===== src/rtl/axi_wr_mem_bridge.sv =====
// ---------------------------------------------------------------------------
// axi_wr_mem_bridge
// Accepts one AXI write burst at a time and turns each W beat into a
// single-cycle write on a simple byte-addressed memory port. After the last
// beat it returns one B response, then goes back to waiting for the next AW.
//
// Ports
//   clk, rst            : rising-edge clock, synchronous active-high reset
//   axi_aw*             : write address channel (lock/cache/prot unused)
//   axi_w*              : write data channel
//   axi_b*              : write response channel
//   mem_we              : one-cycle write strobe, one per accepted W beat
//   mem_addr            : byte address of the beat being written
//   mem_wdata/mem_wstrb : beat data and byte enables as received
// ---------------------------------------------------------------------------
module axi_wr_mem_bridge #(
  parameter int ID_WIDTH   = 8,
  parameter int ADDR_WIDTH = 16,
  parameter int DATA_WIDTH = 64,
  parameter int STRB_WIDTH = 8
) (
  input  logic                  clk,
  input  logic                  rst,
  input  logic [ID_WIDTH-1:0]   axi_awid,
  input  logic [ADDR_WIDTH-1:0] axi_awaddr,
  input  logic [7:0]            axi_awlen,
  input  logic [2:0]            axi_awsize,
  input  logic [1:0]            axi_awburst,
  input  logic                  axi_awlock,
  input  logic [3:0]            axi_awcache,
  input  logic [2:0]            axi_awprot,
  input  logic                  axi_awvalid,
  output logic                  axi_awready,
  input  logic [DATA_WIDTH-1:0] axi_wdata,
  input  logic [STRB_WIDTH-1:0] axi_wstrb,
  input  logic                  axi_wlast,
  input  logic                  axi_wvalid,
  output logic                  axi_wready,
  output logic [ID_WIDTH-1:0]   axi_bid,
  output logic [1:0]            axi_bresp,
  output logic                  axi_bvalid,
  input  logic                  axi_bready,
  output logic                  mem_we,
  output logic [ADDR_WIDTH-1:0] mem_addr,
  output logic [DATA_WIDTH-1:0] mem_wdata,
  output logic [STRB_WIDTH-1:0] mem_wstrb
);

  localparam int SIZE_MAX = $clog2(STRB_WIDTH);

  localparam logic [1:0] S_IDLE = 2'd0;
  localparam logic [1:0] S_DATA = 2'd1;
  localparam logic [1:0] S_RESP = 2'd2;

  logic [1:0]            state_q, state_d;
  logic [ID_WIDTH-1:0]   id_q, id_d;
  logic [ADDR_WIDTH-1:0] addr_q, addr_d;
  logic [7:0]            len_q, len_d;
  logic [2:0]            size_q, size_d;
  logic [1:0]            burst_q, burst_d;
  logic [7:0]            beat_q, beat_d;
  logic                  err_q, err_d;
  logic                  bad_q, bad_d;
  logic                  mem_we_q, mem_we_d;
  logic [ADDR_WIDTH-1:0] mem_addr_q, mem_addr_d;
  logic [DATA_WIDTH-1:0] mem_wdata_q, mem_wdata_d;
  logic [STRB_WIDTH-1:0] mem_wstrb_q, mem_wstrb_d;

  logic                  aw_hs, w_hs, b_hs, last_beat, aw_bad, wrap_len_ok;
  logic [ADDR_WIDTH-1:0] step, wrap_mask, incr_addr, next_addr;

  // Sideband attributes have no meaning for a flat memory.
  logic unused_aw_sideband;
  assign unused_aw_sideband = ^{axi_awlock, axi_awcache, axi_awprot};

  // Every output is forced to its idle value while reset is held, even in the
  // first reset cycle before the registers have actually cleared.
  assign axi_awready = (state_q == S_IDLE) && !rst;
  assign axi_wready  = (state_q == S_DATA) && !rst;
  assign axi_bvalid  = (state_q == S_RESP) && !rst;
  assign axi_bid     = axi_bvalid ? id_q : '0;
  assign axi_bresp   = (axi_bvalid && (err_q || bad_q)) ? 2'b10 : 2'b00;
  assign mem_we      = mem_we_q && !rst;
  assign mem_addr    = rst ? '0 : mem_addr_q;
  assign mem_wdata   = rst ? '0 : mem_wdata_q;
  assign mem_wstrb   = rst ? '0 : mem_wstrb_q;

  assign aw_hs     = axi_awvalid && axi_awready;
  assign w_hs      = axi_wvalid && axi_wready;
  assign b_hs      = axi_bvalid && axi_bready;
  assign last_beat = (beat_q == len_q);

  // A burst that cannot be addressed sensibly is still drained beat by beat,
  // but none of its beats reach memory and it ends in SLVERR.
  always_comb begin
    wrap_len_ok = (axi_awlen == 8'd1) || (axi_awlen == 8'd3) ||
                  (axi_awlen == 8'd7) || (axi_awlen == 8'd15);
    aw_bad = (axi_awburst == 2'b11) ||
             (int'(axi_awsize) > SIZE_MAX) ||
             ((axi_awburst == 2'b10) && !wrap_len_ok);
  end

  // WRAP keeps the bits above the block size and lets only the offset
  // inside the (len+1)<<size block advance and roll over.
  always_comb begin
    step      = ADDR_WIDTH'(1) << size_q;
    wrap_mask = ((ADDR_WIDTH'(len_q) + ADDR_WIDTH'(1)) << size_q) - ADDR_WIDTH'(1);
    incr_addr = addr_q + step;
    case (burst_q)
      2'b01:   next_addr = incr_addr;
      2'b10:   next_addr = (addr_q & ~wrap_mask) | (incr_addr & wrap_mask);
      default: next_addr = addr_q;
    endcase
  end

  // Burst sequencing: capture on AW, one memory write per W beat, then hold
  // the response until the master takes it.
  always_comb begin
    state_d     = state_q;
    id_d        = id_q;
    addr_d      = addr_q;
    len_d       = len_q;
    size_d      = size_q;
    burst_d     = burst_q;
    beat_d      = beat_q;
    err_d       = err_q;
    bad_d       = bad_q;
    mem_we_d    = 1'b0;
    mem_addr_d  = mem_addr_q;
    mem_wdata_d = mem_wdata_q;
    mem_wstrb_d = mem_wstrb_q;
    case (state_q)
      S_IDLE: begin
        if (aw_hs) begin
          id_d    = axi_awid;
          addr_d  = axi_awaddr;
          len_d   = axi_awlen;
          size_d  = axi_awsize;
          burst_d = axi_awburst;
          beat_d  = 8'd0;
          err_d   = 1'b0;
          bad_d   = aw_bad;
          state_d = S_DATA;
        end
      end
      S_DATA: begin
        if (w_hs) begin
          mem_we_d    = !bad_q;
          mem_addr_d  = addr_q;
          mem_wdata_d = axi_wdata;
          mem_wstrb_d = axi_wstrb;
          addr_d      = next_addr;
          beat_d      = beat_q + 8'd1;
          if (axi_wlast != last_beat) begin
            err_d = 1'b1;
          end
          if (last_beat) begin
            state_d = S_RESP;
          end
        end
      end
      S_RESP: begin
        if (b_hs) begin
          state_d = S_IDLE;
        end
      end
      default: state_d = S_IDLE;
    endcase
  end

  always_ff @(posedge clk) begin
    if (rst) begin
      state_q     <= S_IDLE;
      id_q        <= '0;
      addr_q      <= '0;
      len_q       <= '0;
      size_q      <= '0;
      burst_q     <= '0;
      beat_q      <= '0;
      err_q       <= 1'b0;
      bad_q       <= 1'b0;
      mem_we_q    <= 1'b0;
      mem_addr_q  <= '0;
      mem_wdata_q <= '0;
      mem_wstrb_q <= '0;
    end else begin
      state_q     <= state_d;
      id_q        <= id_d;
      addr_q      <= addr_d;
      len_q       <= len_d;
      size_q      <= size_d;
      burst_q     <= burst_d;
      beat_q      <= beat_d;
      err_q       <= err_d;
      bad_q       <= bad_d;
      mem_we_q    <= mem_we_d;
      mem_addr_q  <= mem_addr_d;
      mem_wdata_q <= mem_wdata_d;
      mem_wstrb_q <= mem_wstrb_d;
    end
  end

endmodule


===== config.mk =====
export PLATFORM = ihp-sg13g2
export DESIGN_NAME = axi_wr_mem_bridge
export DESIGN_NICKNAME = d
export VERILOG_FILES = /design/src/rtl/axi_wr_mem_bridge.sv
export SDC_FILE = /design/constraint.sdc
export NUM_CORES = 1
export LEC_CHECK = 0
export ABC_AREA = 1
export CAP_MARGIN = 10
export CORE_UTILIZATION = 40
export CTS_CLUSTER_DIAMETER = 50
export DETAILED_ROUTE_END_ITERATION = 6
export DONT_BUFFER_PORTS = 1
export GPL_TIMING_DRIVEN = 0
export HOLD_SLACK_MARGIN = 0.08
export PLACE_DENSITY = 0.63
export SYNTH_ARGS = -nofsm -noshare
export SYNTH_HDL_FRONTEND = slang
export SYNTH_SLANG_ARGS = --single-unit

===== constraint.sdc =====
create_clock -name clk -period 4.2 [get_ports clk]
set_clock_uncertainty 0.2 [all_clocks]
set_input_delay 0.21 -clock clk [delete_from_list [all_inputs] [get_ports clk]]
set_output_delay 0.21 -clock clk [all_outputs]
set_load 0.03 [all_outputs]

* Word level (Yosys, flattened, before mapping) *
Index checks and enable logic that the tools add are counted.

operators by class
  add/sub/neg operators = 4
  magnitude comparators = 1
  equal/unequal tests = 18
  shift operators = 2
  mux-type cells = 21
  bitwise logic cells = 6
  reduce and logical (&&, ||, !) cells = 27

operator list
  operator               count
  $mux 64                1
  $pmux 16 s2            2
  $mux 16                3
  $and 16x16->16         2
  $mux 8                 4
  $add 16x16->16         1
  $not 16->16            1
  $or 16x16->16          1
  $pmux 8 s2             1
  $shl 1x3->16 const A   1
  $shl 9x3->16           1
  $sub 16x1->16 const B  1
  $reduce_and 4->1       3
  $mux 2                 5
  $add 8x1->9 const B    1
  $logic_and 1x1->1      9
  $add 8x1->8 const B    1
  $eq 2x2->1 const B     4
  $eq 8x1->1 const B     1
  $eq 8x2->1 const B     1
  $eq 8x3->1 const B     1
  $eq 8x4->1 const B     1
  $eq 8x8->1             1
  $ne 2x2->1 const B     4
  other kinds (16)       28

word-level totals
  register bits = 138
  output and inout bits = 102
  word-level logic and storage cells = 92

* Longest topological paths before layout *
Gate-level depths: netlist (run 1).

  depth after elaboration = 9
  gate-level depth with buffers = 24

* Least setup slack after synthesis (run 1) *
No wires, ideal clock.

  path type = register to register
  start point = register len_q[1]
  end point = register addr_q[12]
  library setup time = 0.125 ns
  arrival time = 1.769 ns
  data required time = 3.875 ns
  setup slack = 2.106 ns
  cell stages (with the launch flop) = 22
  path buffers = 1
  cell sequence = dfrbpq_1 -> buf_8 -> nand3_1 -> nand2_1 -> nand2_2 -> nand3_1 -> nand2_2 -> a21oi_1 -> nand2_2 -> nor2_2 -> nand2_2 -> nor2_2 -> nand3_1 -> nor2_2 -> nand2_2 -> nor2b_2 -> nor2_1 -> o21ai_1 -> a21oi_1 -> o21ai_1 -> nand2b_2 -> a21oi_2

on the way
  word-level cells in the longest chain between the ends = 9

RTL lines
  item                    line  RTL
  from (decl)             58    logic [7:0] len_q, len_d;
  from (signal assigned)  190   len_q <= len_d;
  $add 8x1->9 (*)         107   wrap_mask = ((ADDR_WIDTH'(len_q) + ADDR_WIDTH'(1)) << size_q) - ADDR_WIDTH'(1);
  $shl 9x3->16 (*)        107
  $sub 16x1->16 (*)       107
  $not 16->16             111   2'b10: next_addr = (addr_q & ~wrap_mask) | (incr_addr & wrap_mask);
  $and 16x16->16          111
  $or 16x16->16 (*)       111
  $pmux 16 s2 (*)         109   case (burst_q)
  $mux 16 (*)             147   if (w_hs) begin
  $pmux 16 s2 (*)         132   case (state_q)
  to (signal assigned)    189   addr_q <= addr_d;
  to (decl)               57    logic [ADDR_WIDTH-1:0] addr_q, addr_d;

Mark *: on every way between the ends. The rest lies on a longest branch, timed or not. The select of a mux whose other input is x is not followed.
A chain may end at the register's enable or synchronous reset.

* Final worst setup path (run 1) *
  start point = register state_q[0]
  end point = register addr_q[9]

on the way
  word-level cells in the longest chain between the ends = 5

RTL lines
  item                               line  RTL
  from (decl)                        55    logic [1:0] state_q, state_d;
  from (signal assigned)             187   state_q <= state_d;
  $logic_not 2->1                    78    assign axi_awready = (state_q == S_IDLE) && !rst;
  $logic_and 1x1->1                  78
  via axi_awready                    33    output logic axi_awready,
  $logic_and 1x1->1                  88    assign aw_hs = axi_awvalid && axi_awready;
  $ne 2x2->1 (no source line)        n/a
  $reduce_and 4->1 (no source line)  n/a

The timed path passes the listed nets, and every way through them passes these cells.

==> reports/metrics.yaml, run 1 <==
outcome:
  outcome: "finished with violations"
  failed_checks: "max-fanout violations"
placement:
  postPlaceCellArea_um2: 15000
  routabilityCongestion: 0.548
  io_buffers: 0
  place.detailed.hpwl_um: 25400
timing:
  setup_viol: 0
  unrepaired_setup_endpoints_after_global_routing: "no"
  timing.setup.tns_ns: 0
  max-slew-margin-rel: 0.784
  period_share: 0.638
  clock.fmax_mhz: 373
  final_period_minus_worst_setup_slack_ns: 2.68
  timing_hold_violations_final: 0
  max_fanout_violation_count: 1
  worst_slew_pin_slew_ns: 0.540
  drv_slew: 0
clocking:
  clock_tree.root_cell: "sg13g2_buf_8"
  cts_tree: "built"
  clk_path_buf_depth: 3
  cts_resized: 0
  count_of_buffers_added_by_post_cts_timing_repair_for_setup: 0
  cts.sink_count: 138
  clkSlewWorstSetupHoldPaths_ns: 0.03
  cts_htree_levels: 5
  worstSkewPairLatency_ns: 0.37
  cts-hold-fix-buffers: 117
  cts_buffers: 49
finish:
  design_area_um2: 18400
  area_growth_pct: 34.8
  post_route_cells_drive_above_1_share: 0.0720
  n_antenna_cell: 0
  nets: 1323
die:
  row_count: 48
  die_area_um2: 48300
  floorplan.tapcells: 0
  die_h_um: 220
  die_width_um: 220
  floorplan.initialDensity: 0.409
  core_area_um2: 33400
  io_pins: 225
routing:
  drt_iter0_drc: 297
  wl_metal2_um: 17600
  postRouteWirelength_um: 34200
  drt_pass1_iterations: 6
  routed.top_layer: "Metal5"
  route.metal3.wl_um: 15300
  drc_errors: 0
  wl_metal4_um: 1400
  vias: 6587
  route.detailed.vias_per_inst: 5.45
  routed_wire_length_per_instance_um: 28.3
  drt_antenna_net_count: 0
global_routing:
  track_usage: 0.0935
  grt_start_max_net_pins: 17
  first_global_vias: 6819
  antenna_found_initial: 0
  grt_pass1_wl_um: 50700
  grt_overflow: 0
synth:
  synth-seq-area-share: 0.495
  synth_top_area_share: 0.495
  library_cell_with_the_highest_instance_count_after_synthesis: "sg13g2_dfrbpq_1"
  synth_flop_cell: "sg13g2_dfrbpq_1"
  postSynthRegisterBits: 138
  synth_top_cell_by_area: "sg13g2_dfrbpq_1"
  ys.warnings.count: 1
  synth.cell_area_um2: 13700
  syn_avg_cell_area_um2: 16.0
  post_synth_num_cell_types: 33
  cells_taking_the_most_area_after_synthesis: "sg13g2_dfrbpq_1, sg13g2_mux2_1, sg13g2_nor2b_1"
  post_synth_most_frequent_cells: "sg13g2_dfrbpq_1, sg13g2_nand2_1, sg13g2_nor2b_1"
  syn-instance-count: 854
power_and_ir_drop:
  p_per_area_nw_per_um2: 218
  leakagePower_nw: 1070
  peakVddDrop_uv: 5040
critical_path:
  critical-path-slowest-cell: "sg13g2_nor3_1"
  crit_required_ns: 4.23
  setup.worst_path.start: "state_q[0]"
  worst_setup_path_start_kind: "flop"
  crit_path_end_kind: "flop"
  critical_path.cell_chain: "nor3_1 -> nand2_1 -> nand2_1 -> inv_1 -> a21oi_1 -> nand2_1 -> nor2_1 -> buf_1 -> buf_1 -> o21ai_1 -> a21o_1 -> a21oi_1"
  timing.critical_path.mode_cell: "sg13g2_nand2_1"
  signal_arrival_time_at_the_worst_endpoint_ns: 2.71
  slowest_delay_ns: 0.45
  critPathMaxFanout: 8
  worst-setup-path-type: "reg -> reg"
  worstReg2RegStart: "state_q[0]"
min_path:
  hold_path_class: "reg -> reg"
  min_delay_startpoint: "err_q"
job:
  max_cap_viol_count: 0
## through the flow
stage / utilization / power (mW) / cells / setup slack [ns] / hold WS, ns
2_1_floorplan: - / 2.21 / 991 / 2.11 / 0.0454
3_3_place_gp: 0.438 / 2.29 / 991 / 1.68 / 0.0596
3_5_place_dp: 0.447 / 2.31 / 1032 / 1.49 / 0.0638
4_1_cts: 0.551 / 4.02 / 1208 / 1.48 / 0.0984
5_1_grt: 0.551 / 4.14 / 1208 / 1.24 / 0.104
6_report: 0.551 / 4.01 / 1208 / 1.52 / 0.0992
## report_power, final
group	internal, mW	switching [mW]	total (mW)
Clock	1.14	0.497	1.63
Combinational	0.200	0.265	0.465
Sequential	1.89	0.0245	1.91
Total	3.22	0.787	4.01
## state kept, by name (all words and copies together) (netlist names)
| signal | flops |
|---|---|
| id_q | 8 |
| len_q | 8 |
| err_q | 1 |
| mem_we_q | 1 |
| addr_q | 16 |
| state_q | 2 |
| beat_q | 8 |
| bad_q | 1 |
| mem_wdata_q | 64 |
| burst_q | 2 |
| mem_addr_q | 16 |
| mem_wstrb_q | 8 |
| size_q | 3 |
## cell families after synthesis
group | synth area share
buffers and inverters | 0.0603
multiplexers | 0.0969
AND/OR/NAND/NOR | 0.239
XOR/XNOR | 0.0223
AO/OA/AOI/OAI | 0.0859
other | 0.00106
flip-flops | 0.495
## worst max-delay path: cells and delay by family, from the launching register on
| kind | cells | cell delay (ns) |
|---|---|---|
| and+or+nand+nor | 5 | 1.30 |
| buffers and inverters | 3 | 0.47 |
| AOI/OAI and AO/OA | 4 | 0.39 |
| DFF | 1 | 0.19 |
## metal layers
| metal | vias up | GRT usage |
|---|---|---|
| Metal1 | 3477 | - |
| Metal2 | 2957 | 0.229 |
| Metal3 | 151 | 0.149 |
| Metal4 | 2 | 0.00437 |
| Metal5 | - | 0 |
## worst paths after layout
path         depth (start not counted)   endpoint  slack [ns]
max                                 12  addr_q[9]        1.52
min                                  2      err_q         0.1
max reg2reg                         12  addr_q[9]        1.52
min reg2reg                          2      err_q         0.1
## final cells by class
class / count / area [µm²]
buffer: 48 / 432
timing repair buffer: 158 / 2210
clock buffer: 49 / 1500
clock inverter: 10 / 54.4
multi-input combinational: 595 / 6070
sequential: 138 / 6760
inverter: 71 / 392
fill: 1811 / 15000
tie: 139 / 1010
## cells in the final DEF, fill, tap and decap left out, drive strengths merged, types with 4 or more instances in the layout
master / netlist / routed
dfrbpq: 138 / 138
tiehi: 1 / 138
buf: 48 / 138
nand2: 131 / 131
dlygate4sd3: 0 / 117
nor2b: 99 / 99
inv: 71 / 81
mux2: 73 / 73
o21ai: 57 / 57
nand3: 56 / 56
nor2: 48 / 48
a21oi: 46 / 46
nor3: 19 / 19
nand2b: 16 / 16
xor2: 12 / 12
a21o: 9 / 9
xnor2: 9 / 9
a221oi: 6 / 6
nand3b: 4 / 4
No activity file was read; power rests on OpenSTA's default activity.
==> inputs of run 2 (changes only) <==
==> constraint.sdc (replaced) <==
create_clock -name clk -period 2.5 [get_ports clk]
set_clock_uncertainty 0.2 [all_clocks]
set_input_delay 0.125 -clock clk [delete_from_list [all_inputs] [get_ports clk]]
set_output_delay 0.125 -clock clk [all_outputs]
set_load 0.03 [all_outputs]
==> run 2 against run 1 <==
Effect of this change:
- the run still ends with max-fanout violations unresolved
- register-to-register slack lost 1.4 ns
- first-iteration DRC count grew 41%
- combinational power grew 93%
- routed wire length grew 10%
- non-clock buffer count grew 113
- worst hold slack lost 0.012 ns
- largest cell class unchanged
- largest power group unchanged
==> reports/metrics.yaml, run 2 (synthesis results as in run 1) <==
finish:
  post_route_cells_drive_above_1_share: 0.0840  # was 0.0720
  regMostFlops: "mem_wdata_q"  # unchanged
  nets: 1436  # was 1,323
  largestRegisters: "mem_wdata_q x64, addr_q x16, mem_addr_q x16"  # unchanged
  fillers: 1681  # was 1,811
  multi_input_logic_area_um2: 6120  # was 6070 µm²
  post_layout_nonfiller_instances: 1321  # was 1,208
  area_growth_pct: 47.8  # was 34.8%
  layout.cells.most_common_list: "sg13g2_dlygate4sd3_1, sg13g2_tiehi, sg13g2_dfrbpq_1"  # was sg13g2_dfrbpq_1, sg13g2_tiehi, sg13g2_nand2_1
  n_antenna_cell: 0  # unchanged
  design_area_um2: 20200  # was 18,400 µm²
  area.sequential_um2: 6760  # about the same
  most_common_cell_after_layout_fill_and_taps_aside: "sg13g2_dlygate4sd3_1"
  largest_reg_flops: 64  # unchanged
  finish.utilization: 0.604  # was 0.551
power_and_ir_drop:
  p_per_area_nw_per_um2: 340  # was 218 nW/µm²
  power.combinational.fraction: 0.131  # was 0.116
  power.switching_fraction: 0.198  # was 0.196
  power.total_mw: 6.87  # was 4.01 mW
  power_frac_clock: 0.401  # was 0.407
  internal_power_mw: 5.51  # was 3.22 mW
  peakVddDrop_uv: 5160  # was 5040 µV
  leakagePower_nw: 997  # was 1070 nW
  power_frac_seq: 0.469  # was 0.477
  power_switching_mw: 1.36  # was 0.787 mW
clocking:
  cts.sink_count: 138  # unchanged
  cts_htree_levels: 5  # unchanged
  worstSkewPairLatency_ns: 0.37  # about the same
  clk_path_buf_depth: 3  # unchanged
  cts_buffers: 49  # unchanged
  clkSlewWorstSetupHoldPaths_ns: 0.03  # about the same
  clock_tree.root_cell: "sg13g2_buf_8"  # unchanged
  cts_tree: "built"  # unchanged
global_routing:
  track_usage: 0.102  # was 0.0935
  grt_start_max_net_pins: 17  # unchanged
  antenna_found_initial: 0  # unchanged
  grt_pass1_wl_um: 55700  # was 50,700 µm
  grt_overflow: 0  # unchanged
  first_global_vias: 7370  # was 6,819
critical_path:
  critPathMaxFanout: 5  # was 8
  critPathTopFamily: "simple AND/OR/NAND/NOR gates"  # unchanged
  timing.critical_path.mode_cell: "sg13g2_nand3_1"  # was sg13g2_nand2_1
  slowest_delay_ns: 0.19  # was 0.45 ns
  critical-path-slowest-cell: "sg13g2_dfrbpq_2"  # was sg13g2_nor3_1
  crit_required_ns: 2.54  # was 4.23 ns
  crit_path_end_kind: "flop"  # unchanged
  critical_path.cell_chain: "buf_8 -> nand3_1 -> buf_4 -> nor3_2 -> nand3_1 -> nand3_1 -> nand3_1 -> nand3_1 -> nand2_2 -> nor2_2 -> nand3_1 -> buf_1 -> nor3_2 -> nand4_1 -> nand2_1 -> nand3_1 -> nand2_1 -> nand2_1 -> nand3_1 -> nand2_1 -> a21oi_1"  # was nor3_1 -> nand2_1 -> nand2_1 -> inv_1 -> a21oi_1 -> nand2_1 -> nor2_1 -> buf_1 -> buf_1 -> o21ai_1 -> a21o_1 -> a21oi_1
  critical_path.n_buffers_inverters: 3  # unchanged
  worst-setup-path-type: "reg -> reg"  # unchanged
  worst_setup_path_start_kind: "flop"  # unchanged
  signal_arrival_time_at_the_worst_endpoint_ns: 2.41  # was 2.71 ns
die:
  die_area_um2: 48300  # unchanged
  die_h_um: 220  # unchanged
  io_pins: 225  # unchanged
  floorplan.initialDensity: 0.409  # unchanged
  die_width_um: 220  # unchanged
  row_count: 48  # unchanged
  core_area_um2: 33400  # unchanged
  floorplan.tapcells: 0  # unchanged
placement:
  dp_cells: 1032  # unchanged
  dpl_worst_slack_ns: -0.205  # was 1.49 ns
  io_buffers: 0  # unchanged
  postPlaceCellArea_um2: 15000  # unchanged
  routabilityCongestion: 0.548  # unchanged
  place.detailed.hpwl_um: 25400  # unchanged
routing:
  drt_pass1_iterations: 4  # was 6
  drt_antenna_net_count: 0  # unchanged
  drt_iter0_drc: 419  # was 297
  postRouteWirelength_um: 37700  # was 34,200 µm
  route.detailed.vias_per_inst: 5.46  # was 5.45
  drc_errors: 0  # unchanged
  routed_wire_length_per_instance_um: 28.5  # was 28.3 µm
  vias: 7209  # was 6,587
timing:
  layout_setup_ws_ns: 0.123  # was 1.52 ns
  worst_slew_pin_slew_ns: 0.420  # was 0.540 ns
  worst_hold_slack_ns: 0.0873  # was 0.0992 ns
  clock.fmax_mhz: 421  # was 373 MHz
  unrepaired_setup_endpoints_after_global_routing: "yes"  # was no
  final_period_minus_worst_setup_slack_ns: 2.38  # was 2.68 ns
  period_share: 0.951  # was 0.638
  max-slew-margin-rel: 0.833  # was 0.784
  max_fanout_violation_count: 1  # unchanged
  drv_slew: 0  # unchanged
  timing.setup.tns_ns: 0  # unchanged
  timing_hold_violations_final: 0  # unchanged
  setup_viol: 0  # unchanged
min_path:
  hold_path_class: "in -> reg"  # was reg -> reg
job:
  max_cap_viol_count: 0  # unchanged
outcome:
  outcome: "finished with violations"  # unchanged
  failed_checks: "max-fanout violations"  # unchanged
## run 2: cell types whose count changed in the layout (fill, tap and decap cells not counted), moves of 5 or more
cell	delta
sg13g2_nand2_1	-5
sg13g2_buf_2	+5
sg13g2_dlygate4sd3_1	+96
sg13g2_buf_1	+10
sg13g2_nand2_2	+5
## run 2: routing by layer
layer / wire length (µm) / vias to the layer above / part of all wire / GRT usage
Metal4: 1340 / 2 / 0.036 / 0.00410
Metal2: 20300 / 3309 / 0.54 / 0.262
Metal5: 13 / - / 0.00035 / 0
Metal1: - / 3715 / - / -
Metal3: 16000 / 183 / 0.43 / 0.155
## run 2: tightest hold or removal path, cell delays in order
cell and delay [ns]:
sg13g2_nor2_2 0.06, sg13g2_nand2_1 0.05, sg13g2_buf_2 0.14, sg13g2_inv_1 0.05, sg13g2_a21oi_1 0.07, sg13g2_nand2b_1 0.08, sg13g2_a21oi_1 0.03
## run 2: power by group through the flow
stage | Sequential [mW] | Clock [mW] | Combinational [mW]
floorplan | 3.22 | 0 | 0.493
global placement | 3.23 | 0 | 0.611
detailed placement | 3.24 | 0 | 0.649
CTS | 3.21 | 2.76 | 0.850
global route | 3.23 | 2.88 | 0.982
finish | 3.22 | 2.75 | 0.897
## run 2: path summary, 6_finish.rpt
path                            startpoint          to  slack (ns)  depth (start not counted)
worst min register to register       err_q       err_q        0.10                          2
worst max register to register    len_q[0]  addr_q[14]        0.12                         21
worst max-delay path              len_q[0]  addr_q[14]        0.12                         21
worst min-delay path                   rst   beat_q[7]        0.09                          7
## run 2: cell type report
| type | count | area share |
|---|---|---|
| inverter | 71 | 0.0197 |
| clock buffer | 49 | 0.0744 |
| sequential | 138 | 0.335 |
| tie | 139 | 0.0499 |
| timing repair buffer | 272 | 0.195 |
| clock inverter | 10 | 0.00269 |
| buffer | 47 | 0.0203 |
| multi-input combinational | 595 | 0.303 |
## run 2: timing repair
action,CTS,global route
cloned,0,0
setup buffers,0,18
hold endpoints to repair,116,3
gates resized for setup,5,22
setup endpoints to repair,16,29
pin swaps,0,13
hold buffers,210,3
==> inputs of run 3 (changes only) <==
--- a/config.mk
+++ b/config.mk
@@ -13,7 +13,7 @@
 export DONT_BUFFER_PORTS = 1
 export GPL_TIMING_DRIVEN = 0
 export HOLD_SLACK_MARGIN = 0.08
-export PLACE_DENSITY = 0.63
+export PLACE_DENSITY_LB_ADDON = 0.25
 export SYNTH_ARGS = -nofsm -noshare
 export SYNTH_HDL_FRONTEND = slang
 export SYNTH_SLANG_ARGS = --single-unit
==> constraint.sdc (replaced) <==
create_clock -name clk -period 2.5 [get_ports clk]
set_clock_uncertainty 0.2 [all_clocks]
set_input_delay 0.125 -clock clk [delete_from_list [all_inputs] [get_ports clk]]
set_output_delay 0.125 -clock clk [all_outputs]
set_load 0.05 [all_outputs]
==> run 3 against run 2 <==
Effect of this change:
- the flow still finishes with violations (max-fanout violations)
- clock-buffer cell count stayed put
- first-iteration DRC count is 8.8% lower
- setup slack worse by 0.016 ns
- routed wire length is 0.47% lower
- die area stayed put
- sequential share of layout area hardly changed
- sequential cell count stayed put
- fmax is 0.69% lower
- power is 0.14% higher
- non-clock buffer count stayed put
- worst hold slack worse by 0.054 ns
- global-route usage is 0.12 points higher
- critical path type unchanged
==> reports/metrics.yaml, run 3 (synthesis results as in run 1) <==
clocking:
  clkSlewWorstSetupHoldPaths_ns: 0.03  # about the same
  worstSkewPairLatency_ns: 0.36  # was 0.37 ns
  clock_tree.root_cell: "sg13g2_buf_8"  # unchanged
  cts_buffers: 49  # unchanged
  cts_tree: "built"  # unchanged
  clk_path_buf_depth: 3  # unchanged
  cts.sink_count: 138  # unchanged
  cts_htree_levels: 5  # unchanged
critical_path:
  worst_setup_path_start_kind: "flop"  # unchanged
  crit_path_end_kind: "flop"  # unchanged
  worst_r2r_endpoint: "addr_q[13]"  # was addr_q[14]
  worstReg2RegStart: "size_q[0]"  # was len_q[0]
  timing.critical_path.mode_cell: "sg13g2_nand2_2"  # was sg13g2_nand3_1
  critical-path-slowest-cell: "sg13g2_dfrbpq_1"  # was sg13g2_dfrbpq_2
  slowest_delay_ns: 0.17  # was 0.19 ns
  worst-setup-path-type: "reg -> reg"  # unchanged
  crit_required_ns: 2.54  # about the same
  rr_worst_depth: 24  # was 21
  signal_arrival_time_at_the_worst_endpoint_ns: 2.43  # was 2.41 ns
  r2r_slack_ns: 0.11  # was 0.12 ns
  critPathMaxFanout: 8  # was 5
  critical_path.cell_chain: "buf_4 -> inv_4 -> buf_4 -> buf_4 -> a21oi_2 -> nand3_1 -> nand2_2 -> a21oi_2 -> nand2_2 -> nor2_2 -> nand2_2 -> nor2_2 -> nand3_1 -> nor2_2 -> nand2_2 -> nor2b_2 -> nand2_2 -> nand2b_1 -> nand3_1 -> nand2_1 -> nand2_1 -> nand3_1 -> nand2b_2 -> a21oi_2"  # was buf_8 -> nand3_1 -> buf_4 -> nor3_2 -> nand3_1 -> nand3_1 -> nand3_1 -> nand3_1 -> nand2_2 -> nor2_2 -> nand3_1 -> buf_1 -> nor3_2 -> nand4_1 -> nand2_1 -> nand3_1 -> nand2_1 -> nand2_1 -> nand3_1 -> nand2_1 -> a21oi_1
finish:
  finish.utilization: 0.604  # about the same
  design_area_um2: 20200  # about the same
  nets: 1436  # unchanged
  largestRegisters: "mem_wdata_q x64, addr_q x16, mem_addr_q x16"  # unchanged
  post_route_cells_drive_above_1_share: 0.0833  # was 0.0840
  post_layout_nonfiller_instances: 1321  # unchanged
  regMostFlops: "mem_wdata_q"  # unchanged
  largest_reg_flops: 64  # unchanged
  most_common_cell_after_layout_fill_and_taps_aside: "sg13g2_dlygate4sd3_1"  # unchanged
  n_antenna_cell: 0  # unchanged
  area_growth_pct: 47.7  # was 47.8%
  layout.cells.most_common_list: "sg13g2_dlygate4sd3_1, sg13g2_tiehi, sg13g2_dfrbpq_1"  # unchanged
min_path:
  hold_path_class: "in -> reg"  # unchanged
  min_delay_startpoint: "axi_wvalid"  # was rst
  hold-path-cell-count: 6  # was 7
  hold-path-endpoint: "beat_q[7]"  # unchanged
timing:
  drv_slew: 0  # unchanged
  unrepaired_setup_endpoints_after_global_routing: "yes"  # unchanged
  final_period_minus_worst_setup_slack_ns: 2.39  # was 2.38 ns
  worst_slew_pin_slew_ns: 0.602  # was 0.420 ns
  setup_viol: 0  # unchanged
  max-slew-margin-rel: 0.760  # was 0.833
  clock.fmax_mhz: 418  # was 421 MHz
  period_share: 0.957  # was 0.951
  max_fanout_violation_count: 1  # unchanged
  timing_hold_violations_final: 0  # unchanged
global_routing:
  grt_pass1_wl_um: 56200  # was 55,700 µm
  antenna_found_initial: 0  # unchanged
  track_usage: 0.103  # was 0.102
  first_global_vias: 7495  # was 7,370
  grt_start_max_net_pins: 17  # unchanged
  grt_overflow: 0  # unchanged
routing:
  routed_wire_length_per_instance_um: 28.4  # was 28.5 µm
  vias: 7257  # was 7,209
  drt_pass1_iterations: 4  # unchanged
  postRouteWirelength_um: 37500  # was 37,700 µm
  drt_antenna_net_count: 0  # unchanged
  route.detailed.vias_per_inst: 5.49  # was 5.46
  drc_errors: 0  # unchanged
  drt_iter0_drc: 382  # was 419
die:
  floorplan.initialDensity: 0.409  # unchanged
  die_area_um2: 48300  # unchanged
  io_pins: 225  # unchanged
  row_count: 48  # unchanged
  die_width_um: 220  # unchanged
  die_h_um: 220  # unchanged
  floorplan.tapcells: 0  # unchanged
  core_area_um2: 33400  # unchanged
placement:
  place.detailed.hpwl_um: 25500  # was 25,400 µm
  routabilityCongestion: 0.546  # was 0.548
  dp_cells: 1032  # unchanged
  postPlaceCellArea_um2: 15000  # unchanged
  io_buffers: 0  # unchanged
power_and_ir_drop:
  power.combinational.fraction: 0.134  # was 0.131
  power_frac_clock: 0.398  # was 0.401
  leakagePower_nw: 999  # was 997 nW
  internal_power_mw: 5.51  # about the same
  power_frac_seq: 0.468  # was 0.469
  power.switching_fraction: 0.199  # was 0.198
  power_switching_mw: 1.37  # was 1.36 mW
  peakVddDrop_uv: 9060  # was 5160 µV
  p_per_area_nw_per_um2: 341  # was 340 nW/µm²
job:
  max_cap_viol_count: 0  # unchanged
outcome:
  failed_checks: "max-fanout violations"  # unchanged
  outcome: "finished with violations"  # unchanged
==> run 3: changes by cell type in the layout (fill, tap and decap cells not counted), moves of 2 or more <==
cell / delta
sg13g2_buf_2: +2
sg13g2_dlygate4sd3_1: -2
sg13g2_nand2_1: +2
sg13g2_nand2_2: -2
==> run 3: per-layer routing <==
layer	up-vias	global-route usage	wire length [µm]
Metal4	0	0.00492	1360
Metal2	3374	0.264	20300
Metal5	-	0	0
Metal1	3699	-	-
Metal3	184	0.157	15800
==> run 3: critical path: cells and delay by family (launching register included) <==
| kind | cells | cell delay [ns] |
|---|---|---|
| AND/OR/NAND/NOR | 17 | 1.37 |
| flip-flops | 1 | 0.17 |
| buffers and inverters | 4 | 0.33 |
| AO/OA/AOI/OAI | 3 | 0.23 |
==> run 3: how the worst max path moves through the flow <==
stage / startpoint / slack (ns) / to
6_report: size_q[0] / 0.11 / addr_q[13]
5_1_grt: len_q[0] / -0.10 / addr_q[14]
4_1_cts: state_q[1] / 0.01 / addr_q[12]
3_5_place_dp: state_q[0] / -0.42 / addr_q[12]
3_3_place_gp: state_q[0] / -0.28 / addr_q[12]
2_1_floorplan: state_q[0] / 0.35 / addr_q[10]
==> run 3: power by group through the flow <==
stage / Sequential (mW) / Combinational (mW) / Clock (mW)
detailed placement: 3.24 / 0.676 / 0
global route: 3.22 / 1.01 / 2.87
finish: 3.22 / 0.923 / 2.74
CTS: 3.21 / 0.881 / 2.75
floorplan: 3.22 / 0.519 / 0
global placement: 3.23 / 0.636 / 0
==> run 3: timing repair <==
action,in CTS,in global routing
setup buffers,1,18
hold buffers,211,0
pin swaps,1,13
setup endpoints to repair,25,25
resized for setup,5,18
hold endpoints to repair,118,0
==> run 3: final cells by class <==
type	count	area, µm²
buffer	48	434
clock buffer	49	1500
clock inverter	10	54.4
fill	1680	13300
inverter	71	396
multi-input combinational	595	6130
sequential	138	6760
tie	139	1010
timing repair buffer	271	3900
==> run 3: per-stage QoR <==
stage               TNS (ns)  setup slack [ns]  hold WS [ns]  power [mW]
floorplan                  0             0.351        0.0244        3.74
global placement       -3.63            -0.279        0.0275        3.87
detailed placement     -6.19            -0.422        0.0295        3.91
CTS                        0            0.0109        0.0907        6.84
global route          -0.363            -0.104        0.0778        7.10
finish                     0             0.107        0.0338        6.88
